==> config.mk <==
export PLATFORM = asap7
export DESIGN_NAME = uart_tx_drain_flat
export DESIGN_NICKNAME = d
export VERILOG_FILES = /design/src/rtl/uart_tx_drain_if.sv /design/src/rtl/uart_tx_drain.sv /design/src/flat_wrapper.sv
export SDC_FILE = /design/constraint.sdc
export NUM_CORES = 1
export LEC_CHECK = 0
export BUFFER_PORTS_ARGS = -buffer_cell BUFx2_ASAP7_75t_R
export CORE_ASPECT_RATIO = 1.25
export CORE_UTILIZATION = 35
export CORNER = WC
export DETAILED_ROUTE_END_ITERATION = 16
export GPL_TIMING_DRIVEN = 0
export SLEW_MARGIN = 10
export SYNTH_ARGS = -nofsm -noshare
export SYNTH_HDL_FRONTEND = slang
export SYNTH_SLANG_ARGS = --single-unit
==> constraint.sdc <==
# times in ps, capacitances in fF
create_clock -name clk -period 450 [get_ports clk]
set_input_delay 45 -clock clk [delete_from_list [all_inputs] [get_ports clk]]
set_output_delay 45 -clock clk [all_outputs]
set_load 10 [all_outputs]
==> src/rtl/uart_tx_drain_if.sv <==
// FIFO-to-transmitter pop interface for the UART drain.
// Handshake: fifo_not_empty is the valid, fifo_dout is the show-ahead head word,
// and fifo_rd is a one-cycle pop strobe that only ever rises while fifo_not_empty=1.
interface uart_tx_drain_if #(
    parameter int DATA_WIDTH = 8
);
    logic                  fifo_not_empty;
    logic [DATA_WIDTH-1:0] fifo_dout;
    logic                  fifo_rd;

    modport master (
        output fifo_not_empty,
        output fifo_dout,
        input  fifo_rd
    );

    modport slave (
        input  fifo_not_empty,
        input  fifo_dout,
        output fifo_rd
    );
endinterface

==> src/rtl/uart_tx_drain.sv <==
// UART transmitter that pops words from a show-ahead FIFO and serialises them
// as start, LSB-first data, optional even parity and one or two stop bits.
module uart_tx_drain #(
    parameter int DATA_WIDTH = 8,
    parameter int CLK_DIV    = 868,
    parameter int DIV_WIDTH  = 16,
    parameter int PARITY_EN  = 0,
    parameter int STOP_BITS  = 1
) (
    input  logic                clk,
    input  logic                rst,
    input  logic                enable,
    uart_tx_drain_if.slave      fifo,
    output logic                tx,
    output logic                busy,
    output logic [2:0]          fsm_state
);
    typedef enum logic [2:0] {
        IDLE   = 3'd0,
        START  = 3'd1,
        DATA   = 3'd2,
        PARITY = 3'd3,
        STOP   = 3'd4
    } state_t;

    localparam int BIT_W = $clog2(DATA_WIDTH + 1);
    localparam logic [DIV_WIDTH-1:0] TICK_AT   = DIV_WIDTH'(CLK_DIV - 1);
    localparam logic [BIT_W-1:0]     LAST_BIT  = BIT_W'(DATA_WIDTH - 1);
    localparam logic                 LAST_STOP = 1'(STOP_BITS - 1);

    state_t                state;
    state_t                state_next;
    logic [DIV_WIDTH-1:0]  baud_cnt;
    logic [BIT_W-1:0]      bit_cnt;
    logic [DATA_WIDTH-1:0] shift;
    logic [DATA_WIDTH-1:0] shift_next;
    logic                  par_bit;
    logic                  par_next;
    logic                  stop_cnt;
    logic                  tick;
    logic                  last_stop;
    logic                  pop;
    logic                  tx_next;

    assign tick      = (baud_cnt == TICK_AT);
    assign last_stop = (state == STOP) && tick && (stop_cnt == LAST_STOP);
    // Popping on the final stop tick lets the next start bit follow with no idle gap.
    assign pop       = !rst && enable && fifo.fifo_not_empty && ((state == IDLE) || last_stop);

    assign fifo.fifo_rd = pop;
    assign busy         = (state != IDLE);
    assign fsm_state    = state;

    always_comb begin
        state_next = state;
        shift_next = shift;
        par_next   = par_bit;
        tx_next    = 1'b1;
        if (pop) begin
            shift_next = fifo.fifo_dout;
            par_next   = ^fifo.fifo_dout;
        end
        case (state)
            IDLE:   if (pop) state_next = START;
            START:  if (tick) state_next = DATA;
            DATA: begin
                if (tick) begin
                    shift_next = shift >> 1;
                    if (bit_cnt == LAST_BIT) begin
                        state_next = (PARITY_EN != 0) ? PARITY : STOP;
                    end
                end
            end
            PARITY: if (tick) state_next = STOP;
            STOP:   if (last_stop) state_next = pop ? START : IDLE;
            default: state_next = IDLE;
        endcase
        // tx is registered, so it is computed from the state being entered.
        case (state_next)
            START:   tx_next = 1'b0;
            DATA:    tx_next = shift_next[0];
            PARITY:  tx_next = par_next;
            default: tx_next = 1'b1;
        endcase
    end

    always_ff @(posedge clk) begin
        if (rst) begin
            state    <= IDLE;
            baud_cnt <= '0;
            bit_cnt  <= '0;
            shift    <= '0;
            par_bit  <= 1'b0;
            stop_cnt <= 1'b0;
            tx       <= 1'b1;
        end else begin
            state   <= state_next;
            shift   <= shift_next;
            par_bit <= par_next;
            tx      <= tx_next;
            if ((state == IDLE) || tick) begin
                baud_cnt <= '0;
            end else begin
                baud_cnt <= baud_cnt + DIV_WIDTH'(1);
            end
            if (state == START) begin
                bit_cnt <= '0;
            end else if ((state == DATA) && tick) begin
                bit_cnt <= bit_cnt + BIT_W'(1);
            end
            if ((state == STOP) && tick) begin
                stop_cnt <= last_stop ? 1'b0 : ~stop_cnt;
            end
        end
    end
endmodule

==> src/flat_wrapper.sv <==
// flat-port wrapper written by rule: the top's interface ports become plain ports
module uart_tx_drain_flat 
#(
    parameter int DATA_WIDTH = 8,
    parameter int CLK_DIV    = 868,
    parameter int DIV_WIDTH  = 16,
    parameter int PARITY_EN  = 0,
    parameter int STOP_BITS  = 1
)
  (clk, rst, enable, tx, busy, fsm_state, fifo_fifo_not_empty, fifo_fifo_dout, fifo_fifo_rd);
  uart_tx_drain_if #(.DATA_WIDTH(DATA_WIDTH)) fifo_i ();
  input  logic clk;
  input  logic rst;
  input  logic enable;
  output logic tx;
  output logic busy;
  output logic [2:0] fsm_state;
  input wire logic [$bits(fifo_i.fifo_not_empty)-1:0] fifo_fifo_not_empty;
  input wire logic [$bits(fifo_i.fifo_dout)-1:0] fifo_fifo_dout;
  output wire logic [$bits(fifo_i.fifo_rd)-1:0] fifo_fifo_rd;
  assign fifo_i.fifo_not_empty = fifo_fifo_not_empty;
  assign fifo_i.fifo_dout = fifo_fifo_dout;
  assign fifo_fifo_rd = fifo_i.fifo_rd;
  uart_tx_drain #(.DATA_WIDTH(DATA_WIDTH), .CLK_DIV(CLK_DIV), .DIV_WIDTH(DIV_WIDTH), .PARITY_EN(PARITY_EN), .STOP_BITS(STOP_BITS)) u_core (.clk(clk), .rst(rst), .enable(enable), .fifo(fifo_i), .tx(tx), .busy(busy), .fsm_state(fsm_state));
endmodule
==> results of run 1 <==
cell type report:
type	instances	area (um^2)
multi-input cells	125	13.7
inverters	20	0.962
fillers	351	35.7
clock buffers	7	1.24
well taps	68	1.98
plain buffers	4	0.525
clock inverters	1	0.0729
repair buffers	52	4.29
flip-flops and latches	34	9.91
state kept, by name, indices dropped and copies added, names as in the netlist:
signal / cells
u_core.baud_cnt: 16
u_core.shift: 8
u_core.par_bit: 1
u_core.tx: 1
u_core.stop_cnt: 1
u_core.fsm_state: 3
u_core.bit_cnt: 4
routing by layer:
| metal | routed length [um] | share of wire |
|---|---|---|
| M6 | 0 | 0 |
| M2 | 168 | 0.38 |
| M4 | 24 | 0.054 |
| M5 | 7 | 0.016 |
| M3 | 240 | 0.54 |
| M7 | 0 | 0 |
Yosys cell counts (all sizes together):
master  instances
DFFHQN         34
AND3           23
INV            20
NAND2          19
AND2           13
OA211          11
XNOR2          10
OR3             9
AOI211          8
BUF             5
NOR2            5
OR2             5
AND4            4
OA21            4
OR4             4
XOR2            3
AO21            2
AOI21           2
AO221           1
OAI21           1
OR5             1
cells by family (layout without fill, tap and decap cells):
family | count (synthesis) | after routing | synth area share
compound gates | 29 | 29 | 0.154
flops | 34 | 34 | 0.405
simple gates | 83 | 83 | 0.303
xor+xnor | 13 | 13 | 0.0858
buf+inv | 25 | 84 | 0.0524
power by group through the flow:
stage / Clock [mW] / Combinational [mW] / Sequential [mW]
3_5_place_dp: 0 / 0.0168 / 0.0757
5_1_grt: 0.0735 / 0.0204 / 0.0725
3_3_place_gp: 0 / 0.0169 / 0.0757
4_1_cts: 0.0715 / 0.0186 / 0.0725
6_report: 0.0708 / 0.0196 / 0.0723
2_1_floorplan: 0 / 0.0135 / 0.0756
per-stage QoR:
| step | hold WS, ps | instance area (um^2) |
|---|---|---|
| after floorplan | 79.6 | 24.8 |
| after global placement | 82.4 | 28.0 |
| after detailed placement | 83.3 | 28.0 |
| after CTS | 13.9 | 31.6 |
| after global routing | 9.89 | 32.7 |
| final | 15.9 | 32.7 |
critical path, stage by stage (launching register included):
cell                  delay (ps)
DFFHQNx1_ASAP7_75t_R          98
OR5x1_ASAP7_75t_R             75
OR4x1_ASAP7_75t_R             69
OR3x1_ASAP7_75t_R             52
OR3x1_ASAP7_75t_R             58
NOR2x1_ASAP7_75t_R            27
XNOR2x1_ASAP7_75t_R           34
AND2x2_ASAP7_75t_R            31
path summary, 6_finish.rpt:
path         slack, ps          startpoint  cells after the start                  end
min reg2reg         82     u_core.shift[6]                      1      u_core.shift[5]
max reg2reg        -16  u_core.baud_cnt[1]                      7  u_core.baud_cnt[15]
max                -16  u_core.baud_cnt[1]                      7  u_core.baud_cnt[15]
min                 16   fifo_fifo_dout[7]                      3      u_core.shift[7]
timing repair:
item,in CTS,in global routing
pin swaps,8,6
hold buffers,1,0
cloned,0,1
endpoints found under the hold margin,7,0
endpoints found under the setup margin,23,25
setup buffers,23,11
resized for setup,12,13
==> metrics.txt, run 1 <==
# TYPE chip_impl_metric gauge
chip_impl_metric{name="ys_warn_count",unit=""} 1
chip_impl_metric{name="power_switching",unit="mW"} 0.0362
chip_impl_info{name="synth.area.top_cells",value="DFFHQNx1_ASAP7_75t_R, AND3x1_ASAP7_75t_R, NAND2x1_ASAP7_75t_R"} 1
chip_impl_info{name="clock-root-buffer",value="BUFx2_ASAP7_75t_R"} 1
chip_impl_info{name="clock_tree_from_tritoncts",value="built"} 1
chip_impl_metric{name="worst_slew_margin_rel",unit=""} 0.743
chip_impl_metric{name="ys_seq_elements",unit=""} 34
chip_impl_metric{name="worst_clock_skew",unit="ps"} 8.63
chip_impl_metric{name="tightest_slew",unit="ps"} 82.2
chip_impl_metric{name="number_of_cells_after_detailed_placement",unit=""} 268
chip_impl_info{name="hold_path.class",value="primary input to flip-flop"} 1
chip_impl_metric{name="timing.final.ws_setup",unit="ps"} -15.6
chip_impl_metric{name="initial_utilization",unit=""} 0.358
chip_impl_metric{name="grt_max_degree",unit=""} 13
chip_impl_metric{name="netlist-cell-type-count",unit=""} 24
chip_impl_metric{name="post_synth_instance_area",unit="um^2"} 24.5
chip_impl_metric{name="diodes",unit=""} 0
chip_impl_metric{name="clkTransAtPathRegs",unit="ps"} 58
chip_impl_metric{name="hold_viol_final",unit=""} 0
chip_impl_metric{name="switching_share",unit=""} 0.222
chip_impl_metric{name="pwr-share-clk",unit=""} 0.435
chip_impl_metric{name="cap_violations",unit=""} 0
chip_impl_metric{name="cts.htree.levels",unit=""} 2
chip_impl_metric{name="part_of_the_total_power_dissipated_in_combinational_logic",unit=""} 0.120
chip_impl_metric{name="max_clock_freq",unit="MHz"} 2150
chip_impl_info{name="cp_startpoint_kind",value="flip-flop"} 1
chip_impl_metric{name="globalRouteTotalUtil",unit=""} 0.0524
chip_impl_metric{name="detailedRoute.firstIterationViolations",unit=""} 18
chip_impl_metric{name="hpwl",unit="um"} 292
chip_impl_metric{name="worstPathRequired",unit="ps"} 509
chip_impl_metric{name="timing.setup.tns",unit="ps"} -61.1
chip_impl_metric{name="number_of_global_route_vias_before_repair",unit=""} 1699
chip_impl_metric{name="clkSinkCount",unit=""} 34
chip_impl_metric{name="share_of_post_route_cells_with_drive_strength_above_1",unit=""} 0.481
chip_impl_info{name="final_common_cell",value="BUFx2_ASAP7_75t_R"} 1
chip_impl_metric{name="postRouteWirelength",unit="um"} 441
chip_impl_metric{name="die_area",unit="um^2"} 108
chip_impl_metric{name="detail_route.vias_per_cell",unit=""} 5.55
chip_impl_metric{name="route.vias.total",unit=""} 1725
chip_impl_metric{name="power_density",unit="nW/um^2"} 4970
chip_impl_metric{name="worstPathArrival",unit="ps"} 525
chip_impl_metric{name="die_height",unit="um"} 11.3
chip_impl_metric{name="seq_area_frac_synth",unit=""} 0.405
chip_impl_metric{name="fp-row-count",unit=""} 34
chip_impl_info{name="unrepaired_setup_endpoints_after_global_routing",value="true"} 1
chip_impl_metric{name="netlist.area_leader.share",unit=""} 0.405
chip_impl_metric{name="drcViolationCount",unit=""} 0
chip_impl_metric{name="grt_util_m4",unit=""} 0.0201
chip_impl_metric{name="power_total",unit="mW"} 0.163
chip_impl_metric{name="final_util",unit=""} 0.478
chip_impl_metric{name="area.growth.synth_to_final",unit="%"} 33.7
chip_impl_metric{name="setup_viol",unit=""} 6
chip_impl_metric{name="number_of_nets_in_the_synthesized_netlist",unit=""} 196
chip_impl_metric{name="clkLatencyLatePin",unit="ps"} 80
chip_impl_metric{name="sequentialPowerShare",unit=""} 0.444
chip_impl_metric{name="final_cycle_utilization_of_the_critical_path",unit=""} 1.03
chip_impl_info{name="netlist.top_cell.by_area",value="DFFHQNx1_ASAP7_75t_R"} 1
chip_impl_info{name="run_status",value="finished, violations left"} 1
chip_impl_metric{name="routedWlPerCell",unit="um"} 1.42
chip_impl_metric{name="place_worst_setup_slack",unit="ps"} -83.7
chip_impl_info{name="failing_checks",value="negative setup slack"} 1
chip_impl_info{name="final_cell_mix",value="BUFx2_ASAP7_75t_R, DFFHQNx1_ASAP7_75t_R, AND3x1_ASAP7_75t_R"} 1
chip_impl_metric{name="ant_nets",unit=""} 0
chip_impl_info{name="capturing_element_type_of_the_critical_path",value="flip-flop"} 1
chip_impl_metric{name="post-route-min-period",unit="ps"} 466
chip_impl_metric{name="postSynthAreaPerCell",unit="um^2"} 0.133
chip_impl_metric{name="pin_count",unit=""} 18
chip_impl_metric{name="nNetsFinal",unit=""} 254
chip_impl_metric{name="ir_drop",unit="mV"} 1.47
chip_impl_metric{name="die_w",unit="um"} 9.48
chip_impl_metric{name="p_int",unit="mW"} 0.126
chip_impl_metric{name="total_leakage_power",unit="nW"} 456
chip_impl_metric{name="grt_overflow_total",unit=""} 0
chip_impl_metric{name="stdcell_count",unit=""} 311
chip_impl_metric{name="grt_pass1_wl",unit="um"} 714
chip_impl_metric{name="grtUsagem2",unit=""} 0.104
chip_impl_metric{name="coreArea",unit="um^2"} 68.4
chip_impl_metric{name="synthCells",unit=""} 184
chip_impl_metric{name="cts_buffers",unit=""} 5
chip_impl_metric{name="first_pass_drt_iterations",unit=""} 3
chip_impl_info{name="grt_busiest_layer",value="M3"} 1
chip_impl_metric{name="final_max_slew_viol_count",unit=""} 0
chip_impl_metric{name="max_fo_critical_path",unit=""} 3
chip_impl_metric{name="clock_path_buffers",unit=""} 2
chip_impl_metric{name="portBuffers",unit=""} 16
chip_impl_metric{name="gp_congestion",unit=""} 0.517
chip_impl_metric{name="grt.m3_usage",unit=""} 0.114
chip_impl_info{name="critical_path_class",value="flip-flop to flip-flop"} 1
Power figures use the tool's default switching activity.
==> run 2: changes to the inputs <==
--- a/constraint.sdc
+++ b/constraint.sdc
@@ -4,2 +4,2 @@
 set_output_delay 45 -clock clk [all_outputs]
-set_load 10 [all_outputs]
+set_load 5 [all_outputs]
==> metrics.txt, run 2 (synthesized netlist as in run 1, its figures left out) <==
# TYPE chip_impl_metric gauge
chip_impl_info{name="final_cell_mix",value="BUFx2_ASAP7_75t_R, DFFHQNx1_ASAP7_75t_R, AND3x1_ASAP7_75t_R"} 1
chip_impl_metric{name="clkTransAtPathRegs",unit="ps"} 58
chip_impl_metric{name="portBuffers",unit=""} 16
chip_impl_metric{name="m4_wirelength",unit="um"} 24
chip_impl_metric{name="cts.htree.levels",unit=""} 2
chip_impl_metric{name="area.growth.synth_to_final",unit="%"} 28.7
chip_impl_metric{name="coreArea",unit="um^2"} 68.4
chip_impl_metric{name="max_reg_flops",unit=""} 16
chip_impl_metric{name="grt_overflow_total",unit=""} 0
chip_impl_info{name="final_common_cell",value="BUFx2_ASAP7_75t_R"} 1
chip_impl_metric{name="setup_viol",unit=""} 5
chip_impl_metric{name="gp_congestion",unit=""} 0.512
chip_impl_metric{name="worst_clock_skew",unit="ps"} 9.56
chip_impl_metric{name="grt_pass1_wl",unit="um"} 738
chip_impl_metric{name="timing.final.ws_setup",unit="ps"} -12.6
chip_impl_metric{name="pin_count",unit=""} 18
chip_impl_metric{name="initial_utilization",unit=""} 0.358
chip_impl_metric{name="stdcell_count",unit=""} 309
chip_impl_info{name="cp_startpoint_kind",value="flip-flop"} 1
chip_impl_metric{name="total_leakage_power",unit="nW"} 421
chip_impl_metric{name="post-route-min-period",unit="ps"} 463
chip_impl_metric{name="number_of_cells_after_detailed_placement",unit=""} 268
chip_impl_metric{name="postRouteWirelength",unit="um"} 439
chip_impl_metric{name="route.vias.total",unit=""} 1705
chip_impl_info{name="largest_register",value="u_core.baud_cnt"} 1
chip_impl_metric{name="postLayoutCellArea",unit="um^2"} 31.5
chip_impl_metric{name="final_cycle_utilization_of_the_critical_path",unit=""} 1.03
chip_impl_metric{name="detail_route.vias_per_cell",unit=""} 5.52
chip_impl_metric{name="clkLatencyLatePin",unit="ps"} 80
chip_impl_metric{name="clkSinkCount",unit=""} 34
chip_impl_metric{name="timing.setup.tns",unit="ps"} -37.2
chip_impl_info{name="unrepaired_setup_endpoints_after_global_routing",value="true"} 1
chip_impl_metric{name="first_pass_drt_iterations",unit=""} 2
chip_impl_metric{name="max_fo_critical_path",unit=""} 3
chip_impl_info{name="clock-root-buffer",value="BUFx2_ASAP7_75t_R"} 1
chip_impl_info{name="hold_path.class",value="primary input to flip-flop"} 1
chip_impl_metric{name="share_of_post_route_cells_with_drive_strength_above_1",unit=""} 0.473
chip_impl_metric{name="ir_drop",unit="mV"} 0.956
chip_impl_metric{name="die_area",unit="um^2"} 108
chip_impl_metric{name="drcViolationCount",unit=""} 0
chip_impl_metric{name="cp.buffers_inverters",unit=""} 0
chip_impl_metric{name="max_stage_delay",unit="ps"} 93
chip_impl_metric{name="globalRouteTotalUtil",unit=""} 0.0540
chip_impl_metric{name="power_density",unit="nW/um^2"} 4070
chip_impl_metric{name="hpwl",unit="um"} 299
chip_impl_metric{name="fp-row-count",unit=""} 34
chip_impl_info{name="critical-path-slowest-cell",value="DFFHQNx1_ASAP7_75t_R"} 1
chip_impl_metric{name="die_w",unit="um"} 9.48
chip_impl_metric{name="worstPathArrival",unit="ps"} 523
chip_impl_info{name="path_delay_family",value="simple AND/OR/NAND/NOR gates"} 1
chip_impl_metric{name="detailedRoute.firstIterationViolations",unit=""} 12
chip_impl_metric{name="max_clock_freq",unit="MHz"} 2160
chip_impl_metric{name="cts_buffers",unit=""} 5
chip_impl_info{name="top_regs",value="u_core.baud_cnt: 16 flops, u_core.shift: 8 flops, u_core.bit_cnt: 4 flops"} 1
chip_impl_metric{name="diodes",unit=""} 0
chip_impl_metric{name="nNetsFinal",unit=""} 252
chip_impl_metric{name="routedWlPerCell",unit="um"} 1.42
chip_impl_metric{name="wirelength_m2",unit="um"} 163
chip_impl_metric{name="dpl-instance-area",unit="um^2"} 27.8
chip_impl_metric{name="wl_m3",unit="um"} 242
chip_impl_info{name="critical_path.most_common_cell",value="OR3x1_ASAP7_75t_R"} 1
chip_impl_metric{name="clock_path_buffers",unit=""} 2
chip_impl_metric{name="worstPathRequired",unit="ps"} 510
chip_impl_metric{name="cap_violations",unit=""} 0
chip_impl_info{name="run_status",value="finished, violations left"} 1
chip_impl_metric{name="worst_slew_margin_rel",unit=""} 0.758
chip_impl_info{name="failing_checks",value="negative setup slack"} 1
chip_impl_info{name="capturing_element_type_of_the_critical_path",value="flip-flop"} 1
chip_impl_info{name="critical_path_class",value="flip-flop to flip-flop"} 1
chip_impl_info{name="critical_path.cell_chain",value="OR5x1, OR4x1, OR3x1, OR3x1, NOR2x1, XNOR2x1, AND2x2"} 1
chip_impl_metric{name="final_max_slew_viol_count",unit=""} 0
chip_impl_metric{name="number_of_global_route_vias_before_repair",unit=""} 1749
chip_impl_metric{name="die_height",unit="um"} 11.3
chip_impl_metric{name="ant_nets",unit=""} 0
chip_impl_metric{name="hold_viol_final",unit=""} 0
chip_impl_metric{name="tightest_slew",unit="ps"} 77.3
chip_impl_info{name="clock_tree_from_tritoncts",value="built"} 1
chip_impl_metric{name="grt_max_degree",unit=""} 13
-- run 2: area by class of cell --
| type | count | area, um^2 |
|---|---|---|
| Tap cell | 68 | 1.98 |
| Multi-Input combinational cell | 125 | 13.6 |
| Inverter | 20 | 0.933 |
| Sequential cell | 34 | 9.91 |
| Buffer | 4 | 0.408 |
| Clock inverter | 3 | 0.248 |
| Timing Repair Buffer | 50 | 4.05 |
| Fill cell | 354 | 36.9 |
| Clock buffer | 5 | 0.365 |
-- run 2: worst paths after layout --
| path | end | slack (ps) | start | cells past startpoint |
|---|---|---|---|---|
| min | u_core.shift[7] | 17 | fifo_fifo_dout[7] | 3 |
| max reg2reg | u_core.baud_cnt[15] | -13 | u_core.baud_cnt[4] | 7 |
| min reg2reg | u_core.shift[4] | 83 | u_core.shift[5] | 1 |
| max | u_core.baud_cnt[15] | -13 | u_core.baud_cnt[4] | 7 |
-- run 2: where the power goes --
part	internal, mW	switching, mW	total [mW]	leakage [nW]
clock network	0.0117	0.0264	0.0381	8.60
logic	0.00949	0.00785	0.0177	325
registers	0.0715	0.000578	0.0722	87.1
-- run 2: worst min-delay path, cell delays in order --
cell                delay, ps
BUFx2_ASAP7_75t_R          27
AO21x1_ASAP7_75t_R         32
AND3x1_ASAP7_75t_R         24
-- run 2: timing repair --
item,in CTS,in global routing
pin swaps,9,4
setup buffers,20,13
hold endpoints to repair,6,0
endpoints found under the setup margin,23,25
gates resized for setup,15,1
hold buffers,1,0
-- run 2: per-stage QoR --
stage                     setup WS (ps)  total power, mW  hold WS (ps)   util
after global placement            -80.1           0.0911          83.6  0.406
after floorplan                   -55.3           0.0875          79.6      -
after CTS                         -26.3            0.129          14.7  0.448
after detailed placement          -81.1           0.0911          83.9  0.406
after global routing              -26.2            0.132          10.9  0.460
final                             -12.6            0.128          16.6  0.460
-- run 2: metal layers --
metal / track usage / up-vias / share of wire
M1: - / 737 / -
M2: 0.0993 / 909 / 0.37
M3: 0.124 / 45 / 0.55
M4: 0.0213 / 14 / 0.055
M5: 0.0157 / 0 / 0.021
M6: 0 / 0 / 0
M7: 0 / - / 0
==> run 3: changes to the inputs <==
Clock period 450 ps to 400 ps, I/O delays scaled along.
==> metrics.txt, run 3 (synthesized netlist as in run 1, its figures left out) <==
# TYPE chip_impl_metric gauge
chip_impl_metric{name="pin_count",unit=""} 18
chip_impl_metric{name="diodes",unit=""} 0
chip_impl_metric{name="grt_max_degree",unit=""} 11
chip_impl_metric{name="worst_clock_skew",unit="ps"} 8.69
chip_impl_metric{name="gp_congestion",unit=""} 0.530
chip_impl_metric{name="postRouteWirelength",unit="um"} 450
chip_impl_metric{name="portBuffers",unit=""} 16
chip_impl_info{name="failing_checks",value="negative setup slack"} 1
chip_impl_info{name="regToRegStartpoint",value="u_core.baud_cnt[2]"} 1
chip_impl_metric{name="share_of_post_route_cells_with_drive_strength_above_1",unit=""} 0.518
chip_impl_metric{name="tightest_slew",unit="ps"} 78.0
chip_impl_metric{name="fp-row-count",unit=""} 34
chip_impl_metric{name="max_fo_critical_path",unit=""} 3
chip_impl_metric{name="die_area",unit="um^2"} 108
chip_impl_info{name="clock_tree_from_tritoncts",value="built"} 1
chip_impl_metric{name="route.vias.total",unit=""} 1809
chip_impl_metric{name="clock_path_buffers",unit=""} 2
chip_impl_metric{name="cts_buffers",unit=""} 5
chip_impl_metric{name="grt_overflow_total",unit=""} 0
chip_impl_metric{name="grt_pass1_wl",unit="um"} 733
chip_impl_metric{name="globalRouteTotalUtil",unit=""} 0.0530
chip_impl_metric{name="number_of_global_route_vias_before_repair",unit=""} 1751
chip_impl_metric{name="max_clock_freq",unit="MHz"} 2190
chip_impl_info{name="cp_startpoint_kind",value="flip-flop"} 1
chip_impl_metric{name="cts.htree.levels",unit=""} 2
chip_impl_metric{name="hpwl",unit="um"} 280
chip_impl_metric{name="worstPathArrival",unit="ps"} 517
chip_impl_metric{name="wl_m3",unit="um"} 233
chip_impl_metric{name="dpl-instance-area",unit="um^2"} 28.1
chip_impl_metric{name="first_pass_drt_iterations",unit=""} 4
chip_impl_metric{name="detail_route.vias_per_cell",unit=""} 5.67
chip_impl_metric{name="timing.setup.tns",unit="ps"} -680
chip_impl_metric{name="nNetsFinal",unit=""} 264
chip_impl_metric{name="power_density",unit="nW/um^2"} 4230
chip_impl_metric{name="max_reg_flops",unit=""} 16
chip_impl_metric{name="ant_nets",unit=""} 0
chip_impl_metric{name="routedWlPerCell",unit="um"} 1.41
chip_impl_metric{name="number_of_cells_after_detailed_placement",unit=""} 268
chip_impl_metric{name="post-route-min-period",unit="ps"} 457
chip_impl_info{name="whs_endpoint",value="u_core.stop_cnt"} 1
chip_impl_metric{name="timing.final.ws_setup",unit="ps"} -56.8
chip_impl_metric{name="ff2ff_path_depth",unit=""} 7
chip_impl_info{name="unrepaired_setup_endpoints_after_global_routing",value="true"} 1
chip_impl_metric{name="drcViolationCount",unit=""} 0
chip_impl_info{name="worst_setup_path_startpoint",value="u_core.baud_cnt[2]"} 1
chip_impl_metric{name="clkSinkCount",unit=""} 34
chip_impl_metric{name="ir_drop",unit="mV"} 0.917
chip_impl_metric{name="initial_utilization",unit=""} 0.358
chip_impl_info{name="largest_register",value="u_core.baud_cnt"} 1
chip_impl_metric{name="final_cycle_utilization_of_the_critical_path",unit=""} 1.14
chip_impl_metric{name="stdcell_count",unit=""} 319
chip_impl_metric{name="die_height",unit="um"} 11.3
chip_impl_metric{name="worst-r2r-setup-slack",unit="ps"} -57
chip_impl_info{name="r2r_end",value="u_core.baud_cnt[15]"} 1
chip_impl_metric{name="worstHoldPathCells",unit=""} 3
chip_impl_metric{name="total_leakage_power",unit="nW"} 486
chip_impl_info{name="top_regs",value="u_core.baud_cnt: 16 flops, u_core.shift: 8 flops, u_core.bit_cnt: 4 flops"} 1
chip_impl_metric{name="final_max_slew_viol_count",unit=""} 0
chip_impl_info{name="final_common_cell",value="BUFx2_ASAP7_75t_R"} 1
chip_impl_info{name="hold_path.class",value="primary input to flip-flop"} 1
chip_impl_metric{name="hold_viol_final",unit=""} 0
chip_impl_metric{name="detailedRoute.firstIterationViolations",unit=""} 21
chip_impl_metric{name="postLayoutCellArea",unit="um^2"} 33.3
chip_impl_info{name="run_status",value="finished, violations left"} 1
chip_impl_metric{name="coreArea",unit="um^2"} 68.4
chip_impl_info{name="critical_path_class",value="flip-flop to flip-flop"} 1
chip_impl_metric{name="clkTransAtPathRegs",unit="ps"} 46
chip_impl_metric{name="area.growth.synth_to_final",unit="%"} 36.1
chip_impl_metric{name="m4_wirelength",unit="um"} 28
chip_impl_metric{name="worstPathRequired",unit="ps"} 460
chip_impl_metric{name="setup_viol",unit=""} 32
chip_impl_metric{name="clkLatencyLatePin",unit="ps"} 76
chip_impl_metric{name="wirelength_m2",unit="um"} 175
chip_impl_info{name="clock-root-buffer",value="BUFx2_ASAP7_75t_R"} 1
chip_impl_metric{name="die_w",unit="um"} 9.48
chip_impl_info{name="hold_start",value="rst"} 1
chip_impl_metric{name="cap_violations",unit=""} 0
chip_impl_info{name="capturing_element_type_of_the_critical_path",value="flip-flop"} 1
chip_impl_metric{name="worst_slew_margin_rel",unit=""} 0.756
chip_impl_info{name="final_cell_mix",value="BUFx2_ASAP7_75t_R, DFFHQNx1_ASAP7_75t_R, AND3x1_ASAP7_75t_R"} 1
run 3: report_power, final:
group | internal, mW | switching (mW) | total [mW]
Clock | 0.0136 | 0.0242 | 0.0378
Combinational | 0.0119 | 0.00952 | 0.0218
Sequential | 0.0805 | 0.000673 | 0.0813
Total | 0.106 | 0.0344 | 0.141
run 3: critical path, cell delays in order, from the launching register on:
cell and delay, ps:
DFFHQNx1_ASAP7_75t_R 92, OR5x1_ASAP7_75t_R 80, OR4x1_ASAP7_75t_R 69, OR3x1_ASAP7_75t_R 51
OR3x1_ASAP7_75t_R 59, NOR2x1_ASAP7_75t_R 28, XNOR2x1_ASAP7_75t_R 34, AND2x2_ASAP7_75t_R 30
run 3: layer usage:
metal,up-vias,share of wire,global-route usage
M1,759,-,-
M2,976,0.39,0.106
M3,60,0.52,0.115
M4,14,0.062,0.0174
M5,0,0.027,0.0194
M6,0,0,0
M7,-,0,0
run 3: through the flow:
| step | total power, mW | utilization | worst slack, ps | hold slack (ps) |
|---|---|---|---|---|
| finish | 0.141 | 0.487 | -56.8 | 14.6 |
| global route | 0.146 | 0.487 | -65.7 | 11.6 |
| CTS | 0.141 | 0.458 | -60.0 | 13.8 |
| detailed placement | 0.103 | 0.410 | -128 | 83.7 |
| global placement | 0.103 | 0.410 | -128 | 82.9 |
| floorplan | 0.0988 | - | -105 | 73.9 |
run 3: worst max path at each step:
stage / endpoint / slack (ps) / cells past startpoint
after floorplan: u_core.baud_cnt[15] / -105 / 7
after global placement: u_core.baud_cnt[15] / -128 / 7
after detailed placement: u_core.baud_cnt[15] / -128 / 7
after CTS: fifo_fifo_rd / -60 / 9
after global routing: fifo_fifo_rd / -66 / 8
final: u_core.baud_cnt[15] / -57 / 7
run 3: final cells by class:
class	count	area (um^2)
Timing Repair Buffer	63	5.60
Multi-Input combinational cell	125	13.9
Buffer	3	0.365
Sequential cell	34	9.91
Tap cell	68	1.98
Clock buffer	6	0.481
Fill cell	354	35.1
Inverter	20	1.01
run 3: what timing repair did:
item	CTS	global route
pin swaps	10	22
cloned	0	2
endpoints found under the hold margin	4	0
hold buffers	2	0
resized for setup	13	29
setup buffers	28	15
endpoints found under the setup margin	31	33
